===== src/rtl/object_detect_pkg.sv =====
// rtl/object_detect_pkg.sv - shared state encoding, default sizes and width helper for the object detector
package object_detect_pkg;

  typedef enum logic [1:0] {
    IDLE     = 2'd0,
    SCAN     = 2'd1,
    DETECTED = 2'd2
  } state_e;

  localparam int DEF_PIX_W    = 8;
  localparam int DEF_MAX_COLS = 640;
  localparam int DEF_MAX_ROWS = 480;

  // Index width for a counter covering 0..n-1, never narrower than one bit.
  function automatic int idx_width(input int n);
    return (n > 1) ? $clog2(n) : 1;
  endfunction

endpackage


===== src/rtl/object_detection_core_run_length_qualifier.sv =====
// rtl/object_detection_core_run_length_qualifier.sv - per-pixel hit test, run counter and line qualification
module run_length_qualifier
  import object_detect_pkg::*;
#(
  parameter int PIX_W   = DEF_PIX_W,
  parameter int COL_W   = 10,
  parameter int MIN_RUN = 3
) (
  input  logic             clk,
  input  logic             rst,
  input  logic             pix_en,
  input  logic             restart,
  input  logic             eol,
  input  logic [PIX_W-1:0] pix_data,
  input  logic [PIX_W-1:0] thresh,
  input  logic             polarity,
  input  logic [COL_W-1:0] col,
  output logic             line_qualified,
  output logic [COL_W-1:0] qual_col
);

  localparam int RUN_W = idx_width(MIN_RUN + 1);

  logic [RUN_W-1:0] run;
  logic [COL_W-1:0] run_start;
  logic             line_hit;
  logic [COL_W-1:0] hit_col;

  logic [RUN_W-1:0] run_prev;
  logic [RUN_W-1:0] run_next;
  logic             hit_prev;
  logic [COL_W-1:0] hit_col_prev;
  logic [COL_W-1:0] start_now;
  logic             hit;

  // A restarting sof pixel sees a clean line, so the current pixel is judged against zeroed history.
  always_comb begin
    run_prev     = restart ? '0 : run;
    hit_prev     = restart ? 1'b0 : line_hit;
    hit_col_prev = restart ? '0 : hit_col;
    hit          = polarity ? (pix_data < thresh) : (pix_data >= thresh);
    start_now    = (run_prev == '0) ? col : run_start;
    run_next     = '0;
    if (hit) begin
      run_next = (run_prev >= RUN_W'(MIN_RUN)) ? RUN_W'(MIN_RUN) : run_prev + RUN_W'(1);
    end
    line_qualified = hit_prev | (hit && (run_next == RUN_W'(MIN_RUN)));
    qual_col       = hit_prev ? hit_col_prev : start_now;
  end

  always_ff @(posedge clk) begin
    if (!rst) begin
      run       <= '0;
      run_start <= '0;
      line_hit  <= 1'b0;
      hit_col   <= '0;
    end else if (pix_en) begin
      if (eol) begin
        run      <= '0;
        line_hit <= 1'b0;
      end else begin
        run      <= run_next;
        line_hit <= line_qualified;
      end
      run_start <= start_now;
      hit_col   <= qual_col;
    end
  end

endmodule


===== src/rtl/object_detection_core.sv =====
// rtl/object_detection_core.sv - streaming detector: frame FSM, col/row/line counters and registered results
module object_detection_core
  import object_detect_pkg::*;
#(
  parameter int PIX_W     = DEF_PIX_W,
  parameter int MAX_COLS  = DEF_MAX_COLS,
  parameter int MAX_ROWS  = DEF_MAX_ROWS,
  parameter int MIN_RUN   = 3,
  parameter int MIN_LINES = 2,
  localparam int COL_W    = idx_width(MAX_COLS),
  localparam int ROW_W    = idx_width(MAX_ROWS)
) (
  input  logic             clk,
  input  logic             rst,
  input  logic             pix_valid,
  input  logic [PIX_W-1:0] pix_data,
  input  logic             sof,
  input  logic             eol,
  input  logic             eof,
  input  logic [PIX_W-1:0] thresh,
  input  logic             polarity,
  output logic             object_detected,
  output logic             detect_pulse,
  output logic [COL_W-1:0] obj_col,
  output logic [ROW_W-1:0] obj_row,
  output logic             frame_done,
  output logic             busy
);

  localparam int LC_W = idx_width(MIN_LINES + 1);

  localparam logic [1:0] S_IDLE = IDLE;
  localparam logic [1:0] S_SCAN = SCAN;
  localparam logic [1:0] S_DET  = DETECTED;

  logic [1:0]       state;
  logic [COL_W-1:0] col;
  logic [ROW_W-1:0] row;
  logic [LC_W-1:0]  line_cnt;

  logic             accept;
  logic             restart;
  logic [1:0]       state_cur;
  logic [1:0]       state_next;
  logic [COL_W-1:0] col_cur;
  logic [ROW_W-1:0] row_cur;
  logic [LC_W-1:0]  lc_cur;
  logic [LC_W-1:0]  lc_next;
  logic             detect;
  logic             line_qualified;
  logic [COL_W-1:0] qual_col;

  run_length_qualifier #(
    .PIX_W   (PIX_W),
    .COL_W   (COL_W),
    .MIN_RUN (MIN_RUN)
  ) u_rlq (
    .clk            (clk),
    .rst            (rst),
    .pix_en         (accept),
    .restart        (restart),
    .eol            (eol),
    .pix_data       (pix_data),
    .thresh         (thresh),
    .polarity       (polarity),
    .col            (col_cur),
    .line_qualified (line_qualified),
    .qual_col       (qual_col)
  );

  // sof is honoured in every state; it rewinds the frame position before the pixel is evaluated.
  always_comb begin
    accept    = pix_valid && (sof || (state != S_IDLE));
    restart   = pix_valid && sof;
    state_cur = sof ? S_SCAN : state;
    col_cur   = sof ? '0 : col;
    row_cur   = sof ? '0 : row;
    lc_cur    = sof ? '0 : line_cnt;
    lc_next   = '0;
    if (line_qualified) begin
      lc_next = (lc_cur >= LC_W'(MIN_LINES)) ? LC_W'(MIN_LINES) : lc_cur + LC_W'(1);
    end
    detect = accept && eol && line_qualified &&
             (lc_next == LC_W'(MIN_LINES)) && (state_cur == S_SCAN);
    state_next = state;
    if (accept) begin
      if (eof)         state_next = S_IDLE;
      else if (detect) state_next = S_DET;
      else             state_next = state_cur;
    end
  end

  always_ff @(posedge clk) begin
    if (!rst) begin
      state           <= S_IDLE;
      col             <= '0;
      row             <= '0;
      line_cnt        <= '0;
      object_detected <= 1'b0;
      detect_pulse    <= 1'b0;
      obj_col         <= '0;
      obj_row         <= '0;
      frame_done      <= 1'b0;
      busy            <= 1'b0;
    end else begin
      detect_pulse <= detect;
      frame_done   <= accept && eof;
      if (accept) begin
        state <= state_next;
        busy  <= (state_next != S_IDLE);
        if (eol) begin
          col      <= '0;
          row      <= (row_cur == ROW_W'(MAX_ROWS - 1)) ? row_cur : row_cur + ROW_W'(1);
          line_cnt <= lc_next;
        end else begin
          col      <= (col_cur == COL_W'(MAX_COLS - 1)) ? col_cur : col_cur + COL_W'(1);
          row      <= row_cur;
          line_cnt <= lc_cur;
        end
        object_detected <= detect | (object_detected & ~sof);
        if (detect) begin
          obj_col <= qual_col;
          obj_row <= row_cur;
        end
      end
    end
  end

endmodule


===== config.mk =====
export PLATFORM = ihp-sg13g2
export DESIGN_NAME = object_detection_core
export DESIGN_NICKNAME = d
export VERILOG_FILES = /design/src/rtl/object_detect_pkg.sv /design/src/rtl/object_detection_core_run_length_qualifier.sv /design/src/rtl/object_detection_core.sv
export SDC_FILE = /design/constraint.sdc
export NUM_CORES = 1
export LEC_CHECK = 0
export ABC_AREA = 1
export BUFFER_PORTS_ARGS = -buffer_cell sg13g2_buf_4
export CORE_MARGIN = 20
export CORE_UTILIZATION = 58
export CTS_CLUSTER_DIAMETER = 30
export DETAILED_ROUTE_END_ITERATION = 6
export MAX_ROUTING_LAYER = Metal4
export PLACE_DENSITY = 0.91
export SYNTH_ARGS = -nofsm -noshare
export SYNTH_HDL_FRONTEND = slang
export SYNTH_SLANG_ARGS = --single-unit

===== constraint.sdc =====
create_clock -name clk -period 1.65 [get_ports clk]
set_input_delay 0.0825 -clock clk [delete_from_list [all_inputs] [get_ports clk]]
set_output_delay 0.0825 -clock clk [all_outputs]
set_load 0.1 [all_outputs]

==> results_dict.tcl, run 1 <==
set metrics [dict create \
    status "complete, but fails checks" \
    failed_checks "max-fanout violations" \
    synth_area_per_cell_um2 14.6 \
    yosys-top-cells-area "dfrbpq_1 50%, a21oi_1 8.9%, o21ai_1 8.3%, nand2_1 6.8%, nor2_1 6.8%" \
    grt_max_degree 17 \
    critPathCaptureType "flop" \
    worst_pin_slew_ns 0.383 \
    synth_top_area_share_pct 50.4 \
    nNetsFinal 631 \
    drt_iter0_drc 369 \
    path_max_fanout 6 \
    cpMaxStageDelayCell "nand2b_1" \
    whs_path_depth 4 \
    io_pins 46 \
    die_area_um2 21800 \
    nWellTaps 0 \
    cts_tree "built" \
    vias 3554 \
    yosys_warnings 1 \
    drt-pass1-iter-count 4 \
    grt_pass1_wl_um 20700 \
    worst_slack_ns 0.143 \
    cts-buffers-inserted 17 \
    cp_cell_sequence "nor2b_2 -> nand2_2 -> nor2_2 -> inv_2 -> nor3_2 -> nand2_2 -> nor3_2 -> nand2b_1 -> o21ai_1 -> nand2_1 -> a21oi_1" \
    gr-total-overflow 0 \
    syn-cell-area_um2 6710 \
    cp-startpoint "col[0]" \
    wire_per_inst_um 20.4 \
    worst-path-stages 11 \
    place.port_buffers 45 \
    required_ns 1.86 \
    finalWeightedCongestion 0.599 \
    ctsRootBufferMaster "buf_4" \
    cts_resized 0 \
    leakage_uw 0.212 \
    synth-seq-cells 69 \
    antenna_cells 0 \
    r2r_cells 11 \
    cts_max_level 4 \
    min_from "pix_valid" \
    slew_headroom_pct 84.7 \
    max-cap-violations 0 \
    fmax_mhz 664 \
    cp.arrival_ns 1.72 \
    yosysTopAreaCell "dfrbpq_1" \
    power_uw 3780 \
    grt_setup_unrepaired "no" \
    finClkSkew_ns 0.00411 \
    drive_above_1_share_pct 12.3 \
    pre_cts_ws_ns 0.0796 \
    hold_violations 0 \
    power_density_nw_per_um2 453 \
    r2r_start "col[0]" \
    antenna_found_initial 0 \
    clockBufferDepth 2 \
    fanout_violations 1 \
    synth-seq-area-share_pct 50.4 \
    setup_violations 0 \
    wl_um 12600 \
    core_region_area_um2 10900 \
    grt_pass1_vias 3443 \
    fin_hold_ws_ns 0.00594 \
    initial_core_util_pct 61.4 \
    dp_hpwl_um 9780 \
    max_stage_delay_ns 0.23 \
    maxSlewViolCount 0 \
    synth_cell_types 30 \
    die_x_um 148 \
    vias_per_cell 5.76 \
    min_period_over_period_pct 91.3 \
    drc 0 \
    clk_latency_ns 0.34 \
    postRouteAntennaNets 0 \
    crit_buf_inv 1 \
    fin_crit_ns 1.51 \
    clk_pin_slew_ns 0.03 \
    final_core_util_pct 76.5 \
    peakVddDrop_mv 9.33 \
    rows 27 \
    syn_to_final_growth_pct 24.5 \
    setup.worst_path.class "reg -> reg" \
    hp-class "in -> reg" \
    startpoint_type "flop" \
    cts_num_sinks 69 \
    crit_family "simple AND/OR/NAND/NOR gates" \
    grt.total_usage_pct 11.5 \
    fin_setup_tns_ns 0 \
    fp.dieH_um 148 \
    netlist_instances 459 \
]
-- synthesized netlist by cell type (all sizes together) --
| master | count |
|---|---|
| nand2 | 65 |
| xnor2 | 3 |
| tiehi | 1 |
| nor3 | 10 |
| a21o | 4 |
| and3 | 2 |
| o21ai | 61 |
| buf | 26 |
| nor2b | 3 |
| nand3 | 12 |
| dfrbpq | 69 |
| dlygate4sd2 | 1 |
| nor4 | 2 |
| a221oi | 7 |
| nor2 | 65 |
| a21oi | 66 |
| nand2b | 11 |
| a22oi | 3 |
| nand4 | 3 |
| inv | 45 |
-- flip-flops by register name (all words and copies together) (netlist names) --
signal / count
u_rlq.run: 2
row: 9
u_rlq.line_hit: 1
line_cnt: 2
state: 2
busy: 1
u_rlq.hit_col: 10
frame_done: 1
object_detected: 1
detect_pulse: 1
col: 10
u_rlq.run_start: 10
obj_row: 9
obj_col: 10
-- final cells by class --
cell class	instances	area [um^2]
tie cells	69	501
flip-flops and latches	69	3380
multi-input cells	317	2760
inverters	45	256
clock buffers	17	392
fillers	480	2570
clock inverters	11	59.9
repair buffers	89	1000
-- final timing paths --
check / to / slack, ns
setup / recovery: col[3] / 0.14
setup reg to reg: col[3] / 0.14
hold / removal: state[0] / 0.006
hold reg to reg: obj_row[2] / 0.29
-- where the power goes --
group          switching, uW  internal, uW  total [uW]
registers               16.5          2320        2340
clock network            482           751        1230
logic                    139          75.5         214
total                    637          3150        3780
-- metal layers --
| layer | wire length [um] | GRT usage [%] |
|---|---|---|
| Metal2 | 6960 | 23.2 |
| Metal3 | 4810 | 11.2 |
| Metal4 | 806 | 0.128 |
| Metal5 | 0 | - |
-- through the flow --
stage	instance area (um^2)	instances
2_1_floorplan	7200	527
3_3_place_gp	7870	587
3_5_place_dp	7870	587
4_1_cts	8350	617
5_1_grt	8350	617
6_report	8350	617
-- kinds of logic (layout without fill, tap and decap cells) --
family	count (synthesis)	count (layout)	share of synthesized area, %
AOI/OAI and AO/OA	141	141	19.9
xor gates and xnor gates	3	3	0.649
buffers and inverters	72	162	8.30
DFF	69	69	50.4
other	1	69	0.108
and+or+nand+nor	173	173	20.6
-- tightest hold or removal path, stage by stage --
cell and delay [ns]:
buf_4 0.07, inv_1 0.06, nand2_1 0.04, a21oi_1 0.06
-- cell usage in the layout (no fill, tap or decap), drive strengths merged --
| master | synthesis | routed |
|---|---|---|
| inv | 45 | 56 |
| nand3 | 12 | 12 |
| buf | 26 | 104 |
| nor2 | 65 | 65 |
| nand2b | 11 | 11 |
| and3 | 2 | 2 |
| dfrbpq | 69 | 69 |
| nand2 | 65 | 65 |
| nor3 | 10 | 10 |
| nand4 | 3 | 3 |
| xnor2 | 3 | 3 |
| tiehi | 1 | 69 |
| dlygate4sd3 | 0 | 2 |
| o21ai | 61 | 61 |
| a21oi | 66 | 66 |
| nor4 | 2 | 2 |
| nor2b | 3 | 3 |
| a22oi | 3 | 3 |
| a21o | 4 | 4 |
| a221oi | 7 | 7 |
-- what timing repair did --
action,in CTS,in global routing
setup buffers,0,0
hold buffers,2,0
endpoints found under the hold margin,9,0
Power figures use the tool's default switching activity.
==> inputs of run 2 (changes only) <==
Settings changed: ABC_AREA 1 to 0.
==> run 2 against run 1 <==
Against the previous run:
- the flow still finishes with violations (max-fanout violations)
- clock power about the same
- count of clock-buffer cells in the layout stayed put
- sequential power down 3%
- power fell by 1.8%
- critical path type unchanged
- critical endpoint is now state[0]
- largest power group unchanged
- highest routed layer unchanged
==> results_dict.tcl, run 2 <==
set metrics [dict create \
    status "complete, but fails checks" \
    failed_checks "max-fanout violations" \
    finClkSkew_ns 0.00325 \
    nWellTaps 0 \
    required_ns 1.86 \
    synth_top_area_share_pct 47.7 \
    grt_pass1_vias 3541 \
    gr-total-overflow 0 \
    netlist_instances 462 \
    fp.dieH_um 150 \
    hold_violations 0 \
    synth-seq-cells 69 \
    slew_headroom_pct 87.3 \
    r2r_cells 8 \
    leakage_uw 0.245 \
    io_pins 46 \
    drt_iter0_drc 279 \
    syn_to_final_growth_pct 22.0 \
    ff2ff_setup_slack_ns 0.13 \
    yosysTopAreaCell "dfrbpq_1" \
    dp_hpwl_um 10700 \
    cts_num_sinks 69 \
    finalWeightedCongestion 0.564 \
    postRouteAntennaNets 0 \
    max_stage_delay_ns 0.42 \
    worst-path-stages 8 \
    fmax_mhz 659 \
    min_from "sof" \
    place.port_buffers 45 \
    fin_setup_tns_ns 0 \
    ctsRootBufferMaster "buf_4" \
    cts-buffers-inserted 17 \
    cp.arrival_ns 1.73 \
    vias_per_cell 6.11 \
    endpoint "state[0]" \
    die_area_um2 22600 \
    maxSlewViolCount 0 \
    cp_cell_sequence "nor2b_1 -> a21oi_1 -> o21ai_1 -> nor3_2 -> o21ai_1 -> buf_2 -> a221oi_1 -> dlygate4sd3_1" \
    nNetsFinal 625 \
    fanout_violations 1 \
    startpoint_type "flop" \
    clk_pin_slew_ns 0.03 \
    final_cells 611 \
    peakVddDrop_mv 4.89 \
    grt_setup_unrepaired "no" \
    power_density_nw_per_um2 430 \
    fin_crit_ns 1.52 \
    layout_common_cells "69 x o21ai_1, 69 x dfrbpq_1, 69 x tiehi, 47 x buf_4, 41 x nand2_1" \
    drc 0 \
    r2r-end "state[0]" \
    crit_top_cell "o21ai_1" \
    dp.cells 579 \
    grt.total_usage_pct 12.4 \
    wl_um 14500 \
    setup.worst_path.class "reg -> reg" \
    max-cap-violations 0 \
    grt_pass1_wl_um 22800 \
    clk_latency_ns 0.33 \
    initial_core_util_pct 60.9 \
    min_period_over_period_pct 92.0 \
    synth-seq-area-share_pct 47.7 \
    vias 3732 \
    antenna_cells 0 \
    clockBufferDepth 2 \
    nFillCells 492 \
    finalInstanceArea_um2 8640 \
    cts_tree "built" \
    crit_buf_inv 2 \
    core_region_area_um2 11600 \
    grt_max_degree 17 \
    place_area_um2 8120 \
    synth_common_cells "69 x dfrbpq_1, 69 x o21ai_1, 41 x nand2_1" \
    crit_family "buffers and inverters" \
    hp-class "in -> reg" \
    synth_area_per_cell_um2 15.3 \
    synth_cell_types 35 \
    worst_pin_slew_ns 0.318 \
    yosys_warnings 1 \
    drive_above_1_share_pct 12.1 \
    ys.flop_type "dfrbpq_1" \
    antenna_found_initial 0 \
    die_x_um 150 \
    cts_setup_buffers 0 \
    r2r_start "u_rlq.run[1]" \
    cp-startpoint "u_rlq.run[1]" \
    drt-pass1-iter-count 4 \
    setup_violations 0 \
    yosys-top-cells-area "dfrbpq_1 48%, o21ai_1 8.8%, nand2_1 4.2%, nand3_1 3.6%, a21oi_1 3.5%" \
    critPathCaptureType "flop" \
    path_max_fanout 8 \
    wire_per_inst_um 23.7 \
    cts_max_level 4 \
    syn-cell-area_um2 7080 \
    cpMaxStageDelayCell "dlygate4sd3_1" \
    rows 28 \
]
==> run 2: worst min-delay path by stage <==
stage                 endpoint  slack, ns  cells after the start
floorplan             state[0]       0.17                      1
global placement    frame_done       0.26                      2
detailed placement    state[0]       0.27                      2
CTS                     col[4]       0.04                      4
global route            col[4]       0.03                      4
finish                  col[4]       0.05                      4
==> run 2: logic make-up after synthesis <==
logic type,count (synthesis),synth area share (%)
other,1,0.102
xor gates and xnor gates,4,0.820
and+or+nand+nor,197,24.8
buffers and inverters,66,8.30
muxes,12,3.07
DFF,69,47.7
AOI/OAI and AO/OA,113,15.1
==> run 2: area by class of cell <==
cell class | count | area (um^2) | share of cell area (%)
tie cells | 69 | 501 | 5.80
inverters | 27 | 152 | 1.76
repair buffers | 92 | 1040 | 12.1
clock inverters | 11 | 59.9 | 0.693
flip-flops and latches | 69 | 3380 | 39.1
multi-input cells | 326 | 3110 | 36.0
clock buffers | 17 | 392 | 4.54
==> run 2: what timing repair did <==
item	in CTS	in global routing
gates resized for setup	0	1
hold buffers	4	0
endpoints found under the hold margin	8	0
setup endpoints to repair	0	1
==> run 2: routing by layer <==
metal   wire, um  track usage, %
Metal5         0               -
Metal4      1240           0.579
Metal3      5370            11.7
Metal2      7870            25.2
==> run 2: tightest hold or removal path, delay by kind of cell <==
kind	cells	cell delay (ns)
compound gates	2	0.12
buf+inv	1	0.09
simple gates	1	0.05
==> run 2: through the flow <==
step / power, uW / worst slack, ns / hold slack, ns / util, %
2_1_floorplan: 2440 / 0.470 / 0.168 / -
3_3_place_gp: 2490 / 0.243 / 0.263 / 69.8
3_5_place_dp: 2490 / 0.178 / 0.273 / 69.8
4_1_cts: 3720 / 0.185 / 0.0442 / 74.2
5_1_grt: 3820 / 0.0427 / 0.0339 / 74.3
6_report: 3710 / 0.133 / 0.0457 / 74.3
==> run 2: power by group <==
part           total [uW]  internal (uW)  switching (uW)
logic                 208           79.1             129
registers            2280           2270            6.73
clock network        1230            749             476
==> inputs of run 3 (changes only) <==
Settings changed: CORE_UTILIZATION 58 to 59, HOLD_SLACK_MARGIN set to 0.08, PLACE_DENSITY 0.91 to 0.92.
==> run 3 against run 2 <==
Against the previous run:
- sequential share of layout area is 0.098 points lower
- routed wire length is 3.4% higher
- power is 0.70% higher
- critical endpoint is now obj_row[1]
- register-to-register slack hardly changed
- via count is 4.8% higher
- highest routed layer unchanged
- critical path type unchanged
- hold slack better by 0.25 ns
- the run still ends with max-fanout violations unresolved
- flip-flop and latch count stayed put
- largest cell class unchanged
- clock power hardly changed
- critical path depth stayed put
==> results_dict.tcl, run 3 (synthesized netlist as in run 2, its figures left out) <==
set metrics [dict create \
    worst_pin_slew_ns 0.336 \
    vias 3911 \
    power_density_nw_per_um2 432 \
    min_period_over_period_pct 91.7 \
    required_ns 1.86 \
    crit_family "compound AO/OA/AOI/OAI gates" \
    fmax_mhz 661 \
    rows 28 \
    cts_setup_buffers 0 \
    worst_slack_ns 0.137 \
    finClkSkew_ns 0.00516 \
    cts_tree "built" \
    r2r_start "u_rlq.run[1]" \
    grt_pass1_vias 3737 \
    grt.total_usage_pct 13.2 \
    slew_headroom_pct 86.6 \
    max-cap-violations 0 \
    die_area_um2 22400 \
    clockBufferDepth 2 \
    grt_use_metal3_pct 12.4 \
    drt_iter0_drc 364 \
    drc 0 \
    grt_setup_unrepaired "no" \
    initial_core_util_pct 61.4 \
    drt-pass1-iter-count 5 \
    syn_to_final_growth_pct 22.3 \
    vias_per_cell 6.40 \
    dp_hpwl_um 10800 \
    ff2ff_setup_slack_ns 0.14 \
    wl_um 15000 \
    hp-class "in -> reg" \
    r2r_cells 8 \
    crit_top_cell "o21ai_1" \
    postRouteAntennaNets 0 \
    setup.worst_path.class "reg -> reg" \
    io_pins 46 \
    nNetsFinal 625 \
    core_region_area_um2 11500 \
    cp-startpoint "u_rlq.run[1]" \
    startpoint_type "flop" \
    die_x_um 150 \
    pre_cts_ws_ns 0.126 \
    max_stage_delay_ns 0.25 \
    hold_violations 0 \
    finalWeightedCongestion 0.553 \
    final_core_util_pct 75.1 \
    cts-buffers-inserted 17 \
    wire_per_inst_um 24.5 \
    grt_pass1_wl_um 23700 \
    use_metal4_pct 0.818 \
    cpMaxStageDelayCell "o21ai_1" \
    fin_crit_ns 1.51 \
    leakage_uw 0.245 \
    peakVddDrop_mv 6.05 \
    grt_max_degree 17 \
    place.port_buffers 45 \
    cts_max_level 4 \
    failed_checks "max-fanout violations" \
    status "complete, but fails checks" \
    layout_common_cells "69 x o21ai_1, 69 x dfrbpq_1, 69 x tiehi, 48 x buf_4, 41 x nand2_1" \
    antenna_found_initial 0 \
    metal2_usage_pct 26.5 \
    hold_end "u_rlq.run[1]" \
    fin_setup_tns_ns 0 \
    nWellTaps 0 \
    fp.dieH_um 150 \
    cp_cell_sequence "nor2b_1 -> a21oi_1 -> o21ai_1 -> nor3_1 -> o21ai_1 -> a21o_1 -> buf_1 -> o21ai_1" \
    grt.busiest_layer "Metal2" \
    ctsRootBufferMaster "buf_4" \
    clk_latency_ns 0.34 \
    antenna_cells 0 \
    clk_pin_slew_ns 0.03 \
    path_max_fanout 8 \
    gr-total-overflow 0 \
    drive_above_1_share_pct 12.4 \
    worst-path-stages 8 \
    whs_path_depth 7 \
    maxSlewViolCount 0 \
    cts_num_sinks 69 \
    critPathCaptureType "flop" \
    min_from "thresh[7]" \
    crit_buf_inv 1 \
    fanout_violations 1 \
    cp.arrival_ns 1.72 \
    setup_violations 0 \
    r2r-end "obj_row[1]" \
    nFillCells 465 \
]
==> run 3: worst max path at each step <==
stage / end / slack [ns]
after floorplan: col[9] / 0.47
after global placement: obj_row[2] / 0.20
after detailed placement: obj_row[0] / 0.13
after CTS: obj_row[1] / 0.19
after global routing: obj_row[1] / 0.07
final: obj_row[1] / 0.14
==> run 3: worst min-delay path, delay by kind of cell <==
family / cells / cell delay, ns
AOI/OAI and AO/OA: 3 / 0.19
and+or+nand+nor: 2 / 0.18
xor gates and xnor gates: 1 / 0.07
buffers and inverters: 1 / 0.06
==> run 3: stage by stage <==
stage	hold slack [ns]	power (uW)	instance area, um^2	instances
after detailed placement	0.269	2500	8110	577
final	0.296	3740	8660	611
after floorplan	0.168	2440	7580	530
after CTS	0.281	3730	8660	611
after global routing	0.294	3850	8660	611
after global placement	0.263	2490	8110	577
==> run 3: routing by layer <==
layer   vias up  wire, um
Metal5        -         0
Metal4        0      1640
Metal3      265      5570
Metal2     1789      7770
Metal1     1857         -
==> run 3: cell type report <==
| cell class | instances | area, um^2 | area share (%) |
|---|---|---|---|
| multi-input combinational | 326 | 3110 | 35.9 |
| tie | 69 | 501 | 5.78 |
| inverter | 27 | 152 | 1.76 |
| timing repair buffer | 92 | 1070 | 12.4 |
| clock inverter | 11 | 59.9 | 0.691 |
| sequential | 69 | 3380 | 39.0 |
| clock buffer | 17 | 392 | 4.52 |
==> run 3: timing repair <==
action	4_1_cts	5_1_grt
hold buffers	6	0
gates resized for setup	0	0
endpoints found under the hold margin	20	0
endpoints found under the setup margin	0	0
==> run 3: power breakdown <==
part / internal, uW / total (uW) / switching (uW)
Clock: 751 / 1240 / 494
Combinational: 82.2 / 216 / 134
Sequential: 2270 / 2280 / 6.55
